`config.mk`:
```
export PLATFORM = asap7
export DESIGN_NAME = encoder_arb_ctrl
export DESIGN_NICKNAME = d
export VERILOG_FILES = /design/src/rtl/encoder_pkg.sv /design/src/rtl/encoder_rr_pick.sv /design/src/rtl/encoder_arb_ctrl.sv
export SDC_FILE = /design/constraint.sdc
export NUM_CORES = 1
export LEC_CHECK = 0
export BUFFER_PORTS_ARGS = -buffer_cell BUFx2_ASAP7_75t_R
export CELL_PAD_IN_SITES_DETAIL_PLACEMENT = 1
export CELL_PAD_IN_SITES_GLOBAL_PLACEMENT = 1
export CORE_MARGIN = 2.5
export CORE_UTILIZATION = 25
export CORNER = BC
export DETAILED_ROUTE_END_ITERATION = 12
export PLACE_DENSITY_LB_ADDON = 0.1
export SYNTH_ARGS = -nofsm -noshare
export SYNTH_HDL_FRONTEND = slang
export SYNTH_SLANG_ARGS = --single-unit
```
`constraint.sdc`:
```
# times in ps, capacitances in fF
create_clock -name wb_clk_i -period 560 [get_ports wb_clk_i]
set_clock_uncertainty 5 [all_clocks]
set_input_delay 28 -clock wb_clk_i [delete_from_list [all_inputs] [get_ports wb_clk_i]]
set_output_delay 28 -clock wb_clk_i [all_outputs]
set_load 5 [all_outputs]
```
`src/rtl/encoder_pkg.sv`:
```
// Shared definitions for the encoder arbiter: FSM encoding, parameter defaults
// and a clog2 helper usable in constant expressions.
package encoder_pkg;

   localparam int NREQ_DEF = 4;
   localparam int DW_DEF   = 16;
   localparam int OW_DEF   = 8;
   localparam int TMO_DEF  = 255;

   // Timeout counter width; TMO is limited to 1..255 so 8 bits always suffice.
   localparam int CW = 8;

   typedef enum logic [1:0] {
      ST_IDLE  = 2'd0,
      ST_ISSUE = 2'd1,
      ST_WAIT  = 2'd2,
      ST_RESP  = 2'd3
   } state_t;

   // Ceiling log2, never below 1 so index vectors always have at least one bit.
   function automatic int clog2(input int n);
      int r;
      r = 0;
      while ((1 << r) < n) r++;
      return (r < 1) ? 1 : r;
   endfunction

endpackage

```
`src/rtl/encoder_rr_pick.sv`:
```
// Combinational round-robin picker: searches upward from last_grant+1 with wrap
// and returns the first active requester as both a one-hot vector and an index.
module encoder_rr_pick
   import encoder_pkg::*;
#(
   parameter int NREQ = NREQ_DEF,
   parameter int IW   = clog2(NREQ)
) (
   input  logic [NREQ-1:0] req,
   input  logic [IW-1:0]   last_grant,
   output logic [NREQ-1:0] grant,
   output logic [IW-1:0]   grant_idx,
   output logic            any
);

   // Candidate i is the requester i+1 positions past the last winner.
   logic [IW-1:0] cand_idx [NREQ];

   generate
      for (genvar gi = 0; gi < NREQ; gi++) begin : g_cand
         assign cand_idx[gi] = IW'((32'(last_grant) + 32'(gi) + 32'd1) % 32'(NREQ));
      end
   endgenerate

   // First active candidate in search order wins.
   always_comb begin
      grant     = '0;
      grant_idx = '0;
      any       = 1'b0;
      for (int i = 0; i < NREQ; i++) begin
         if (!any && req[cand_idx[i]]) begin
            any                 = 1'b1;
            grant_idx           = cand_idx[i];
            grant[cand_idx[i]]  = 1'b1;
         end
      end
   end

endmodule

```
`src/rtl/encoder_arb_ctrl.sv`:
```
// Arbitrates NREQ requesters onto a single encoder datapath, one transaction
// at a time: accept -> issue word -> wait for result (with timeout) -> respond.
module encoder_arb_ctrl
   import encoder_pkg::*;
#(
   parameter int NREQ = NREQ_DEF,
   parameter int DW   = DW_DEF,
   parameter int OW   = OW_DEF,
   parameter int TMO  = TMO_DEF
) (
   input  logic                   wb_clk_i,
   input  logic                   wb_rst_i,
   input  logic [NREQ-1:0]        req_valid,
   input  logic [NREQ*DW-1:0]     req_data,
   output logic [NREQ-1:0]        req_ready,
   output logic                   enc_valid,
   output logic [DW-1:0]          enc_data,
   input  logic                   enc_ready,
   input  logic                   enc_done,
   input  logic [OW-1:0]          enc_result,
   output logic [NREQ-1:0]        rsp_valid,
   output logic [OW-1:0]          rsp_data,
   output logic                   rsp_err,
   output logic                   busy,
   output logic [clog2(NREQ)-1:0] grant_id
);

   localparam int IW = clog2(NREQ);
   localparam logic [CW-1:0] TMO_LAST = CW'(TMO - 1);

   state_t          state_reg, state_next;
   logic [CW-1:0]   cnt_reg;
   logic [DW-1:0]   data_reg;
   logic [OW-1:0]   result_reg;
   logic            err_reg;
   logic [IW-1:0]   grant_reg;
   logic [IW-1:0]   last_grant_reg;

   logic [NREQ-1:0] pick_grant;
   logic [IW-1:0]   pick_idx;
   logic            pick_any;
   logic            accept, issue_fire, done_hit, tmo_hit;

   encoder_rr_pick #(.NREQ(NREQ), .IW(IW)) u_pick (
      .req        (req_valid),
      .last_grant (last_grant_reg),
      .grant      (pick_grant),
      .grant_idx  (pick_idx),
      .any        (pick_any)
   );

   assign accept     = (state_reg == ST_IDLE)  && pick_any;
   assign issue_fire = (state_reg == ST_ISSUE) && enc_ready;
   assign done_hit   = (state_reg == ST_WAIT)  && enc_done;
   assign tmo_hit    = (state_reg == ST_WAIT)  && (cnt_reg == TMO_LAST);
   assign grant_id   = grant_reg;

   // State register.
   always_ff @(posedge wb_clk_i) begin
      if (wb_rst_i) state_reg <= ST_IDLE;
      else          state_reg <= state_next;
   end

   // Next-state logic; enc_done takes priority over a coincident timeout.
   always_comb begin
      state_next = state_reg;
      case (state_reg)
         ST_IDLE:  if (accept)                state_next = ST_ISSUE;
         ST_ISSUE: if (issue_fire)            state_next = ST_WAIT;
         ST_WAIT:  if (done_hit || tmo_hit)   state_next = ST_RESP;
         ST_RESP:                             state_next = ST_IDLE;
         default:                             state_next = ST_IDLE;
      endcase
   end

   // Datapath: captured word, grant bookkeeping, timeout counter, result/err.
   always_ff @(posedge wb_clk_i) begin
      if (wb_rst_i) begin
         cnt_reg        <= '0;
         data_reg       <= '0;
         result_reg     <= '0;
         err_reg        <= 1'b0;
         grant_reg      <= '0;
         last_grant_reg <= IW'(NREQ - 1);
      end else begin
         if (accept) begin
            data_reg       <= req_data[pick_idx*DW +: DW];
            grant_reg      <= pick_idx;
            last_grant_reg <= pick_idx;
         end
         if (issue_fire)
            cnt_reg <= '0;
         else if (state_reg == ST_WAIT)
            cnt_reg <= cnt_reg + 1'b1;
         if (done_hit) begin
            result_reg <= enc_result;
            err_reg    <= 1'b0;
         end else if (tmo_hit) begin
            result_reg <= '0;
            err_reg    <= 1'b1;
         end
      end
   end

   // Outputs decoded from state; req_ready is masked while reset is asserted.
   always_comb begin
      req_ready = '0;
      enc_valid = 1'b0;
      enc_data  = '0;
      rsp_valid = '0;
      rsp_data  = '0;
      rsp_err   = 1'b0;
      busy      = 1'b1;
      case (state_reg)
         ST_IDLE: begin
            busy = 1'b0;
            if (!wb_rst_i) req_ready = pick_grant;
         end
         ST_ISSUE: begin
            enc_valid = 1'b1;
            enc_data  = data_reg;
         end
         ST_WAIT: begin
         end
         ST_RESP: begin
            rsp_valid[grant_reg] = 1'b1;
            rsp_data             = result_reg;
            rsp_err              = err_reg;
         end
         default: busy = 1'b0;
      endcase
   end

endmodule

```
Yosys cells after proc, flatten, opt, wreduce, memory -nomap -nowiden
Cells that the tools add are included.
{ "classes": {"addsub": 7, "magnitude_cmp": 10, "n_eq_ne": 7, "shifts": 1, "muxes": 44, "n_bitwise": 3, "n_reduce_logical": 21} }
{ "ops": {"columns": ["cell", "n"], "rows": [
  ["indexed part select 64 x 7 -> 16 bit", 1],
  ["2-to-1 mux 4 bit", 7],
  ["2-to-1 mux 8 bit", 3],
  ["2-to-1 mux 1 bit", 16],
  ["2-to-1 mux 16 bit", 1],
  ["less-than comparator 2 x 3 -> 1 bit (second input constant)", 5],
  ["2-to-1 mux 2 bit", 7],
  ["logical AND 1 bit", 12],
  ["OR 4 bit", 3],
  ["demux 1 bit (select 2 bit)", 5],
  [">= comparator 2 x 1 -> 1 bit (second input constant)", 5],
  ["adder 2 x 1 -> 2 bit (second input constant)", 4],
  ["adder 8 x 1 -> 8 bit (second input constant)", 1],
  ["binary-select mux 1 bit (select 2 bit)", 4],
  ["== test 8 bit (second input constant)", 1],
  ["case mux 2 bit (4 select lines)", 1],
  ["inequality test 2 bit (second input constant)", 3],
  ["adder 2 bit (second input constant)", 2],
  ["== test 2 bit (second input constant)", 2],
  ["OR reduction 2 bit", 2],
  ["zero test 1 bit", 3],
  ["AND reduction 3 bit", 1],
  ["== test 2 x 1 -> 1 bit (second input constant)", 1],
  ["zero test 2 bit", 1],
  ["2 further kinds", 2]
]} }
{ "word_totals": {"ff_bits": 39, "input_bits": 80, "output_inout_bits": 37, "wordCells": 100} }

Logic depth before layout (Yosys ltp)
Gate-level depths: netlist of the first run.
{ "depth": {"depth_word": 16, "mapped_depth": 9, "depth_no_buf": 6} }

Modules after synthesis
From an unflattened synthesis of the first run, not the netlist that was laid out.
{ "unflattened": {"hier_cells": 357, "area_unflattened_um2": 41.495} }
{ "by_module_without_submodules": {"columns": ["module", "instances", "cells_per_inst", "area_each_um2", "seq_area_each_um2"], "rows": [
  ["encoder_arb_ctrl", 1, 323, 38.039, 11.372],
  ["encoder_rr_pick", 1, 34, 3.455, 0.000]
]} }

Worst setup path before layout of the first run
OpenSTA, ideal clock, no wires.
{ "synth_path": {"path_kind": "flip-flop to flip-flop", "from": "reg state_reg[1]", "to": "reg data_reg[0]", "setup_time_ps": 15.3, "t_arrival_ps": 190.2, "required_time_ps": 539.7, "setup_slack_ps": 349.5, "stages_incl_launch_ff": 9, "n_path_buf": 3, "period_less_slack_ps": 210.5, "path_cell_list": "DFFHQNx1 > BUFx3 > NAND2x1 > AO21x1 > BUFx2 > OR3x1 > BUFx4f > AOI21x1 > AO221x2"} }
{ "synth_via": {"elab_chain_len": 2} }
{ "synth_rtl": {"columns": ["item", "line", "text"], "rows": [
  ["from (decl)", "encoder_arb_ctrl.sv:31", "state_t state_reg, state_next;"],
  ["from (signal assigned)", "encoder_arb_ctrl.sv:61", "else state_reg <= state_next;"],
  ["zero test 2 bit", "encoder_arb_ctrl.sv:52", "assign accept = (state_reg == ST_IDLE) && pick_any;"],
  ["logical AND 1 bit", "encoder_arb_ctrl.sv:52", null],
  ["to (signal assigned)", "encoder_arb_ctrl.sv:87", "data_reg <= req_data[pick_idx*DW +: DW];"],
  ["to (decl)", "encoder_arb_ctrl.sv:33", "logic [DW-1:0] data_reg;"]
]} }
Every way passes these cells.
A chain may end at the register's enable or synchronous reset.

Worst setup path in the final report of the first run
{ "layout_path": {"from": "reg last_grant_reg[1]", "to": "reg data_reg[5]"} }
{ "layout_via": {"elab_chain_len": 14, "elab_cells_between_ends": 30, "cone_classes": "add/sub (6); shift (1); mux (16); reduce/logical (7)"} }
{ "layout_rtl": {"columns": ["item", "line", "text"], "rows": [
  ["from (decl)", "encoder_arb_ctrl.sv:37", "logic [IW-1:0] last_grant_reg;"],
  ["from (signal assigned)", "encoder_arb_ctrl.sv:84", "last_grant_reg <= IW'(NREQ - 1);"],
  ["from (signal assigned)", "encoder_arb_ctrl.sv:89", "last_grant_reg <= pick_idx;"],
  ["branches (longest 14 deep; another with adder 2 x 1 -> 2 bit)", null, null]
]} }
Several ways; the timed one is not identified. The select of a mux whose other input is x is not followed.

==> results_dict.tcl, run 1 <==
set metrics [dict create \
    holdBufCountCts 0 \
    cp_slowest_cell "AO32x1" \
    die_area_um2 312 \
    final_antenna_net_count 0 \
    routed_wl_um 1280 \
    grt_pass1_vias 3353 \
    cts_tree "built" \
    synth_area_um2 40.2 \
    die_h_um 17.7 \
    final_common_cell "BUFx2" \
    grt-ovfl-total 0 \
    finalHoldViolations 0 \
    crit_path_end_kind "flop" \
    crit_family "compound AO/OA/AOI/OAI gates" \
    nFillCells 943 \
    drv_slew 0 \
    first_pass_iters 4 \
    cts-root-buf "BUFx4" \
    cts_buffer_depth 2 \
    worst_r2r_path_depth 6 \
    vias 3273 \
    yosysSeqAreaShare 0.283 \
    synth_cell_types 34 \
    holdPathStages 4 \
    final_cell_mix "BUFx2, DFFHQNx1, INVx1, NOR2x1, OA21x2" \
    min_period_over_period 0.616 \
    top_level_ports 117 \
    multi_input_area_um2 24.6 \
    clk_latency_ps 43 \
    area_delta_synth_final_pct 23.7 \
    pwr_density_cell_nw_per_um2 6580 \
    grt_pass1_wl_um 1870 \
    fp-row-count 46 \
    viasPerCell 6.20 \
    largest_register_ff_count 16 \
    whs_ps 5.12 \
    place_area_um2 48.8 \
    synth_warnings 1 \
    rsz0062_at_grt "no" \
    gp_congestion 0.538 \
    clock.fmax_mhz 2900 \
    finalSetupViolCount 0 \
    cap_violations 0 \
    crit_buf_inv 0 \
    fin_area_um2 49.7 \
    regArea_um2 11.4 \
    required_ps 590 \
    crit_arrival_ps 375 \
    wire_per_inst_um 2.41 \
    cp_max_fo 36 \
    ys_ff_latch 39 \
    dp_hpwl_um 1050 \
    tns_ps 0 \
    postCtsSetupBuffers 0 \
    netlist_instances 336 \
    ir_drop_v 0.00149 \
    fin_util 0.317 \
    cts.repair.resized 0 \
    worstHoldPathType "in -> reg" \
    drtIter0Drc 75 \
    cts_buffers 5 \
    port-buffer-count 116 \
    grt_usage 0.0483 \
    finalNetCount 515 \
    cp_num_cells 6 \
    crit_chain "AND2x4 -> AO21x1 -> AO32x1 -> NOR2x2 -> AO211x2 -> AND5x2" \
    antenna_cells 0 \
    avgSynthCellArea_um2 0.120 \
    final_layout_size_suffix_gt1_frac 0.459 \
    core_um2 157 \
    slew_headroom 0.293 \
    start_kind "flop" \
    syn-num-nets 416 \
    drc 0 \
    clock_sinks 39 \
    p_total_uw 327 \
    clk_pin_slew_ps 18 \
    p_leak_nw 29.4 \
    start_util 0.256 \
    die_x_um 17.7 \
    htreeDepth 2 \
    status "finished, final reports clean" \
    grt_max_degree 37 \
    max_stage_delay_ps 91 \
    critical_path_class "reg -> reg" \
    period_needed_ps 345 \
    tightest_slew_ps 226 \
]
==> final timing paths <==
| kind | start | to | slack [ps] |
|---|---|---|---|
| hold / removal | enc_result[6] | result_reg[6] | 5 |
| setup reg to reg | last_grant_reg[1] | data_reg[5] | 215 |
| hold reg to reg | err_reg | err_reg | 38 |
| setup / recovery | last_grant_reg[1] | data_reg[5] | 215 |
==> cell families (layout without fill, tap and decap cells) <==
group | Yosys count | count (layout) | share of synthesized area
compound gates | 102 | 102 | 0.295
xor+xnor | 3 | 3 | 0.0120
buf+inv | 62 | 162 | 0.105
flops | 39 | 39 | 0.283
simple gates | 130 | 130 | 0.305
==> stage by stage <==
step	worst slack, ps	cells
2_1_floorplan	350	336
3_3_place_gp	212	520
3_5_place_dp	210	520
4_1_cts	214	528
5_1_grt	203	528
6_report	215	528
==> tightest hold or removal path: stages <==
cell	delay, ps
BUFx2	11
NAND2x1	8
OA21x2	13
NOR2x1	6
==> area by class of cell <==
| class | count | share of cell area |
|---|---|---|
| clock inverters | 1 | 0.00147 |
| inverters | 38 | 0.0337 |
| multi-input cells | 235 | 0.495 |
| clock buffers | 7 | 0.0173 |
| repair buffers | 116 | 0.170 |
| well taps | 92 | 0.0540 |
| flip-flops and latches | 39 | 0.229 |
==> report_power, final <==
| part | total, mW | switching (mW) | internal, mW |
|---|---|---|---|
| logic | 0.122 | 0.0640 | 0.0575 |
| clock network | 0.0759 | 0.0372 | 0.0386 |
| registers | 0.130 | 0.00935 | 0.121 |
==> Yosys cell counts <==
cell,number,area (µm²)
OR3x2,1,0.102
XOR2x2,2,0.321
BUFx2,12,0.875
AO211x2,3,0.700
AO22x1,1,0.131
NOR2x2,1,0.146
INVx2,1,0.0583
AO222x2,3,0.525
XNOR2x2,1,0.160
NOR3x1,1,0.160
AND5x2,3,0.875
OAI21x1,14,1.63
INVx1,37,1.62
AND2x4,1,0.146
OA21x2,30,3.06
OA211x2,5,0.583
BUFx6f,4,0.583
NOR2x1,32,2.80
AO221x2,10,1.60
AOI211x1,1,0.175
AND3x1,24,2.10
AND2x2,11,0.962
AND4x1,1,0.102
BUFx3,5,0.437
NAND2x1,25,2.19
BUFx4f,1,0.117
BUFx12f,2,0.525
OR5x1,2,0.233
OR3x1,24,2.10
DFFHQNx1,39,11.4
AO32x1,2,0.233
OR2x2,4,0.350
AOI21x1,11,1.28
AO21x1,22,1.92
==> routing by layer <==
metal  GRT usage  up-vias  routed length [µm]
M1             -     1355                   -
M7             0        -                   0
M4        0.0269       88                 122
M2        0.0856     1660                 445
M3        0.0903      170                 564
M5        0.0355        0                 143
M6             0        0                   0
Note: power is estimated with default switching activity, not from simulation.
==> run 2: changes to the inputs <==
==> constraint.sdc (replaced) <==
# times in ps, capacitances in fF
create_clock -name wb_clk_i -period 340 [get_ports wb_clk_i]
set_clock_uncertainty 5 [all_clocks]
set_input_delay 17 -clock wb_clk_i [delete_from_list [all_inputs] [get_ports wb_clk_i]]
set_output_delay 17 -clock wb_clk_i [all_outputs]
set_load 5 [all_outputs]
==> run 2 against run 1 <==
  * Fmax increased by 24%
  * Sequential share of layout area decreased by 1.2 points
  * Critical path depth increased by 2
  * Wire length increased by 5.9%
  * Cell count increased by 7.0%
  * First-iteration DRC count increased by 41%
  * Worst setup slack got worse by 150 ps
  * Combinational power increased by 77%
  * Sequential power increased by 63%
  * Flip-flop and latch count unchanged
==> results_dict.tcl, run 2 (synthesis results as in run 1) <==
set metrics [dict create \
    cts_buffer_depth 2 \
    final_layout_size_suffix_gt1_frac 0.501 \
    die_area_um2 312 \
    tightest_slew_ps 92.3 \
    htreeDepth 2 \
    p_leak_nw 31.2 \
    tns_ps 0 \
    cp_max_fo 30 \
    area_delta_synth_final_pct 30.6 \
    final_common_cell "BUFx2" \
    largest_register_ff_count 16 \
    min_period_over_period 0.819 \
    drc 0 \
    cts_tree "built" \
    cts-root-buf "BUFx4" \
    cap_violations 0 \
    core_um2 157 \
    finalNetCount 552 \
    grt_usage 0.0509 \
    critical_path_class "reg -> reg" \
    drv_slew 0 \
    drtIter0Drc 106 \
    start_util 0.256 \
    cts.repair.resized 0 \
    vias 3525 \
    final_cell_mix "BUFx2, DFFHQNx1, INVx1, NOR2x1, OA21x2" \
    first_pass_iters 3 \
    clock_sinks 39 \
    fp-row-count 46 \
    wire_per_inst_um 2.39 \
    cts_buffers 5 \
    wl_m3_um 592 \
    p_total_uw 554 \
    status "finished, final reports clean" \
    wl_m4_um 99 \
    grt_max_degree 31 \
    gp_congestion 0.561 \
    grt_pass1_vias 3561 \
    clock.fmax_mhz 3590 \
    port-buffer-count 116 \
    grt_pass1_wl_um 2020 \
    crit_chain "AND2x4 -> AO21x1 -> AO32x1 -> BUFx3 -> OA21x2 -> AO21x1 -> AO221x2 -> BUFx2" \
    ir_drop_v 0.00246 \
    wl_m2_um 517 \
    routed_wl_um 1350 \
    pwr_density_cell_nw_per_um2 10600 \
    grt-ovfl-total 0 \
    crit_top_cell "AO21x1" \
    die_x_um 17.7 \
    die_h_um 17.7 \
    start_kind "flop" \
    cp_slowest_cell "DFFHQNx1" \
    final_antenna_net_count 0 \
    period_needed_ps 278 \
    finalSetupViolCount 0 \
    worstHoldPathType "in -> reg" \
    antenna_cells 0 \
    crit_path_end_kind "flop" \
    rsz0062_at_grt "no" \
    clk_latency_ps 43 \
    nFillCells 987 \
    finalHoldViolations 0 \
    max_stage_delay_ps 64 \
    slew_headroom 0.711 \
    required_ps 377 \
    top_level_ports 117 \
    crit_arrival_ps 315 \
    dp_hpwl_um 1090 \
    clk_pin_slew_ps 19 \
    viasPerCell 6.24 \
]
==> run 2: cell count changes in the layout (fill, tap and decap cells not counted), sizes merged <==
cell	delta
BUF	+37
==> run 2: stage by stage <==
step | util | std cells | area (µm²) | hold WS [ps] | setup slack (ps)
global placement | 0.313 | 523 | 49.0 | 37.5 | 79.4
global route | 0.334 | 565 | 52.5 | 0.218 | 54.0
floorplan | - | 336 | 40.2 | 26.9 | 130
finish | 0.334 | 565 | 52.5 | 1.72 | 61.7
detailed placement | 0.313 | 523 | 49.0 | 37.8 | 73.6
CTS | 0.332 | 560 | 52.1 | 0.0976 | 63.1
==> run 2: critical path, delay by kind of cell (launching register included) <==
family / cells / cell delay, ps
simple gates: 1 / 28
flops: 1 / 64
compound gates: 5 / 119
buf+inv: 2 / 54
==> run 2: final timing paths <==
| path | startpoint | endpoint | slack [ps] | cells after the start |
|---|---|---|---|---|
| setup reg to reg | last_grant_reg[1] | data_reg[0] | 62 | 8 |
| hold / removal | req_data[38] | data_reg[6] | 2 | 3 |
| setup / recovery | last_grant_reg[1] | data_reg[0] | 62 | 8 |
| hold reg to reg | err_reg | err_reg | 38 | 1 |
==> run 2: repair_timing <==
| item | CTS | global route |
|---|---|---|
| setup buffers | 0 | 0 |
| hold buffers | 29 | 5 |
| endpoints found under the hold margin | 21 | 4 |
==> run 2: final cells by class <==
cell class                 instances  area, µm²  share of cell area
clock buffer                       7      0.860              0.0164
timing repair buffer             153       11.2               0.213
clock inverter                     1     0.0729             0.00139
sequential                        39       11.4               0.217
tap                               92       2.68              0.0511
multi-input combinational        235       24.6               0.469
inverter                          38       1.68              0.0320
==> run 2: power breakdown <==
part	total [mW]	switching [mW]	internal [mW]
Combinational	0.216	0.112	0.104
Clock	0.126	0.0621	0.0637
Sequential	0.212	0.0140	0.198
Total	0.554	0.188	0.366
==> run 2: layer usage <==
metal | vias up | part of all wire | GRT usage
M2 | 1843 | 0.38 | 0.0998
M1 | 1429 | - | -
M4 | 92 | 0.073 | 0.0208
M7 | - | 0 | 0
M3 | 161 | 0.44 | 0.0937
M5 | 0 | 0.10 | 0.0363
M6 | 0 | 0 | 0
==> run 3: changes to the inputs <==
==> constraint.sdc (replaced) <==
# times in ps, capacitances in fF
create_clock -name wb_clk_i -period 238 [get_ports wb_clk_i]
set_clock_uncertainty 5 [all_clocks]
set_input_delay 11.9 -clock wb_clk_i [delete_from_list [all_inputs] [get_ports wb_clk_i]]
set_output_delay 11.9 -clock wb_clk_i [all_outputs]
set_load 5 [all_outputs]
==> run 3 against run 2 <==
  * Combinational power grew 56%
  * Power grew 42%
  * Die area is the same
  * First-iteration DRC count shrank 60%
  * Global-route usage shrank 0.10 points
  * Via count grew 2.1%
==> results_dict.tcl, run 3 (synthesis results as in run 1) <==
set metrics [dict create \
    status "finished, final reports clean" \
    fin_ws_ps 5.21 \
    whs_ps 1.64 \
    grt_pass1_vias 3702 \
    cts_buffers 5 \
    rr_startpoint "last_grant_reg[1]" \
    core_um2 157 \
    cp_num_cells 8 \
    vias 3598 \
    period_needed_ps 233 \
    cp-endpoint "data_reg[6]" \
    place_ws_ps 14.8 \
    finalSetupViolCount 0 \
    routed_wl_um 1320 \
    grt_pass1_wl_um 1980 \
    max_stage_delay_ps 49 \
    cts_buffer_depth 2 \
    p_total_uw 787 \
    top_level_ports 117 \
    start_util 0.256 \
    crit_path_end_kind "flop" \
    pwr_density_cell_nw_per_um2 14400 \
    htreeDepth 2 \
    slew_headroom 0.833 \
    port-buffer-count 116 \
    clk_latency_ps 43 \
    largest_register_ff_count 16 \
    die_area_um2 312 \
    cp_slowest_cell "DFFHQNx1" \
    final_cells 593 \
    gp_congestion 0.571 \
    antenna_cells 0 \
    final_layout_size_suffix_gt1_frac 0.531 \
    worstHoldPathType "in -> reg" \
    crit_family "compound AO/OA/AOI/OAI gates" \
    wire_per_inst_um 2.22 \
    dp_hpwl_um 1070 \
    clock_sinks 39 \
    p_leak_nw 33.0 \
    grt-ovfl-total 0 \
    tns_ps 0 \
    finalHoldViolations 0 \
    clock.fmax_mhz 4300 \
    min_period_over_period 0.978 \
    final_cell_mix "BUFx2, DFFHQNx1, INVx1, NOR2x1, OA21x2" \
    crit_chain "AND2x4 -> AO21x1 -> AO32x1 -> BUFx6f -> OA21x2 -> AO21x1 -> AO221x2 -> BUFx2" \
    area_delta_synth_final_pct 36.4 \
    crit_buf_inv 2 \
    fp-row-count 46 \
    die_h_um 17.7 \
    tightest_slew_ps 53.3 \
    drv_slew 0 \
    viasPerCell 6.07 \
    start_kind "flop" \
    clk_pin_slew_ps 19 \
    place_area_um2 50.2 \
    drc 0 \
    first_pass_iters 4 \
    r2r-end "data_reg[6]" \
    required_ps 274 \
    cap_violations 0 \
    rsz0062_at_grt "no" \
    fin_area_um2 54.8 \
    die_x_um 17.7 \
    crit_top_cell "AO21x1" \
    final_common_cell "BUFx2" \
    numPlacedInstances 535 \
    grt_usage 0.0499 \
    crit_arrival_ps 269 \
    fin_util 0.349 \
    worst_r2r_path_depth 8 \
    finalNetCount 580 \
    drtIter0Drc 42 \
    grt_max_degree 31 \
    ir_drop_v 0.00354 \
    cts_tree "built" \
    cp_max_fo 30 \
    r2r_setup_slack_ps 5 \
    final_antenna_net_count 0 \
    critical_path_class "reg -> reg" \
    crit_path_start "last_grant_reg[1]" \
    cts-root-buf "BUFx4" \
]
run 3: changes by cell type in the layout (fill, tap and decap cells not counted):
cell	previous run	this run
BUFx12f	0	1
BUFx3	3	15
NAND2x2	0	1
BUFx6f	0	1
NAND2x1	25	24
BUFx4f	1	0
BUFx12	1	0
INVx3	1	2
BUFx2	150	165
run 3: worst min path at each step:
stage / from / endpoint / cells past startpoint / slack, ps
4_1_cts: enc_result[1] / result_reg[1] / 5 / 0.2
2_1_floorplan: enc_result[0] / result_reg[0] / 3 / 22
3_3_place_gp: enc_result[3] / result_reg[3] / 4 / 35
3_5_place_dp: wb_rst_i / last_grant_reg[0] / 2 / 35
5_1_grt: enc_result[1] / result_reg[1] / 5 / 0.2
6_report: enc_result[1] / result_reg[1] / 5 / 2
run 3: cell type report:
| class | count | area [µm²] |
|---|---|---|
| Timing Repair Buffer | 181 | 13.7 |
| Clock inverter | 2 | 0.146 |
| Clock buffer | 6 | 0.583 |
| Tap cell | 92 | 2.68 |
| Inverter | 38 | 1.68 |
| Multi-Input combinational cell | 235 | 24.7 |
| Fill cell | 1013 | 102 |
| Sequential cell | 39 | 11.4 |
run 3: routing by layer:
layer,part of all wire,up-vias,wire (µm),GRT usage
M1,-,1485,-,-
M2,0.37,1846,485,0.0938
M3,0.44,169,579,0.0922
M4,0.080,98,105,0.0232
M5,0.11,0,147,0.0368
M6,0,0,0,0
M7,0,-,0,0
run 3: report_power, final:
group | switching (mW) | total, mW | internal, mW
clock | 0.0886 | 0.149 | 0.0603
sequential | 0.0163 | 0.300 | 0.284
combinational | 0.169 | 0.338 | 0.169
total | 0.274 | 0.787 | 0.513
run 3: what timing repair did:
item	4_1_cts	5_1_grt
endpoints found under the hold margin	26	2
setup buffers	0	2
resized for setup	0	3
hold buffers	46	2
setup endpoints to repair	0	13
run 3: worst reg2reg max path: stages, from the launching register on:
cell and delay (ps):
DFFHQNx1 49, AND2x4 22, AO21x1 15, AO32x1 32, BUFx6f 26, OA21x2 30
AO21x1 16, AO221x2 24, BUFx2 13
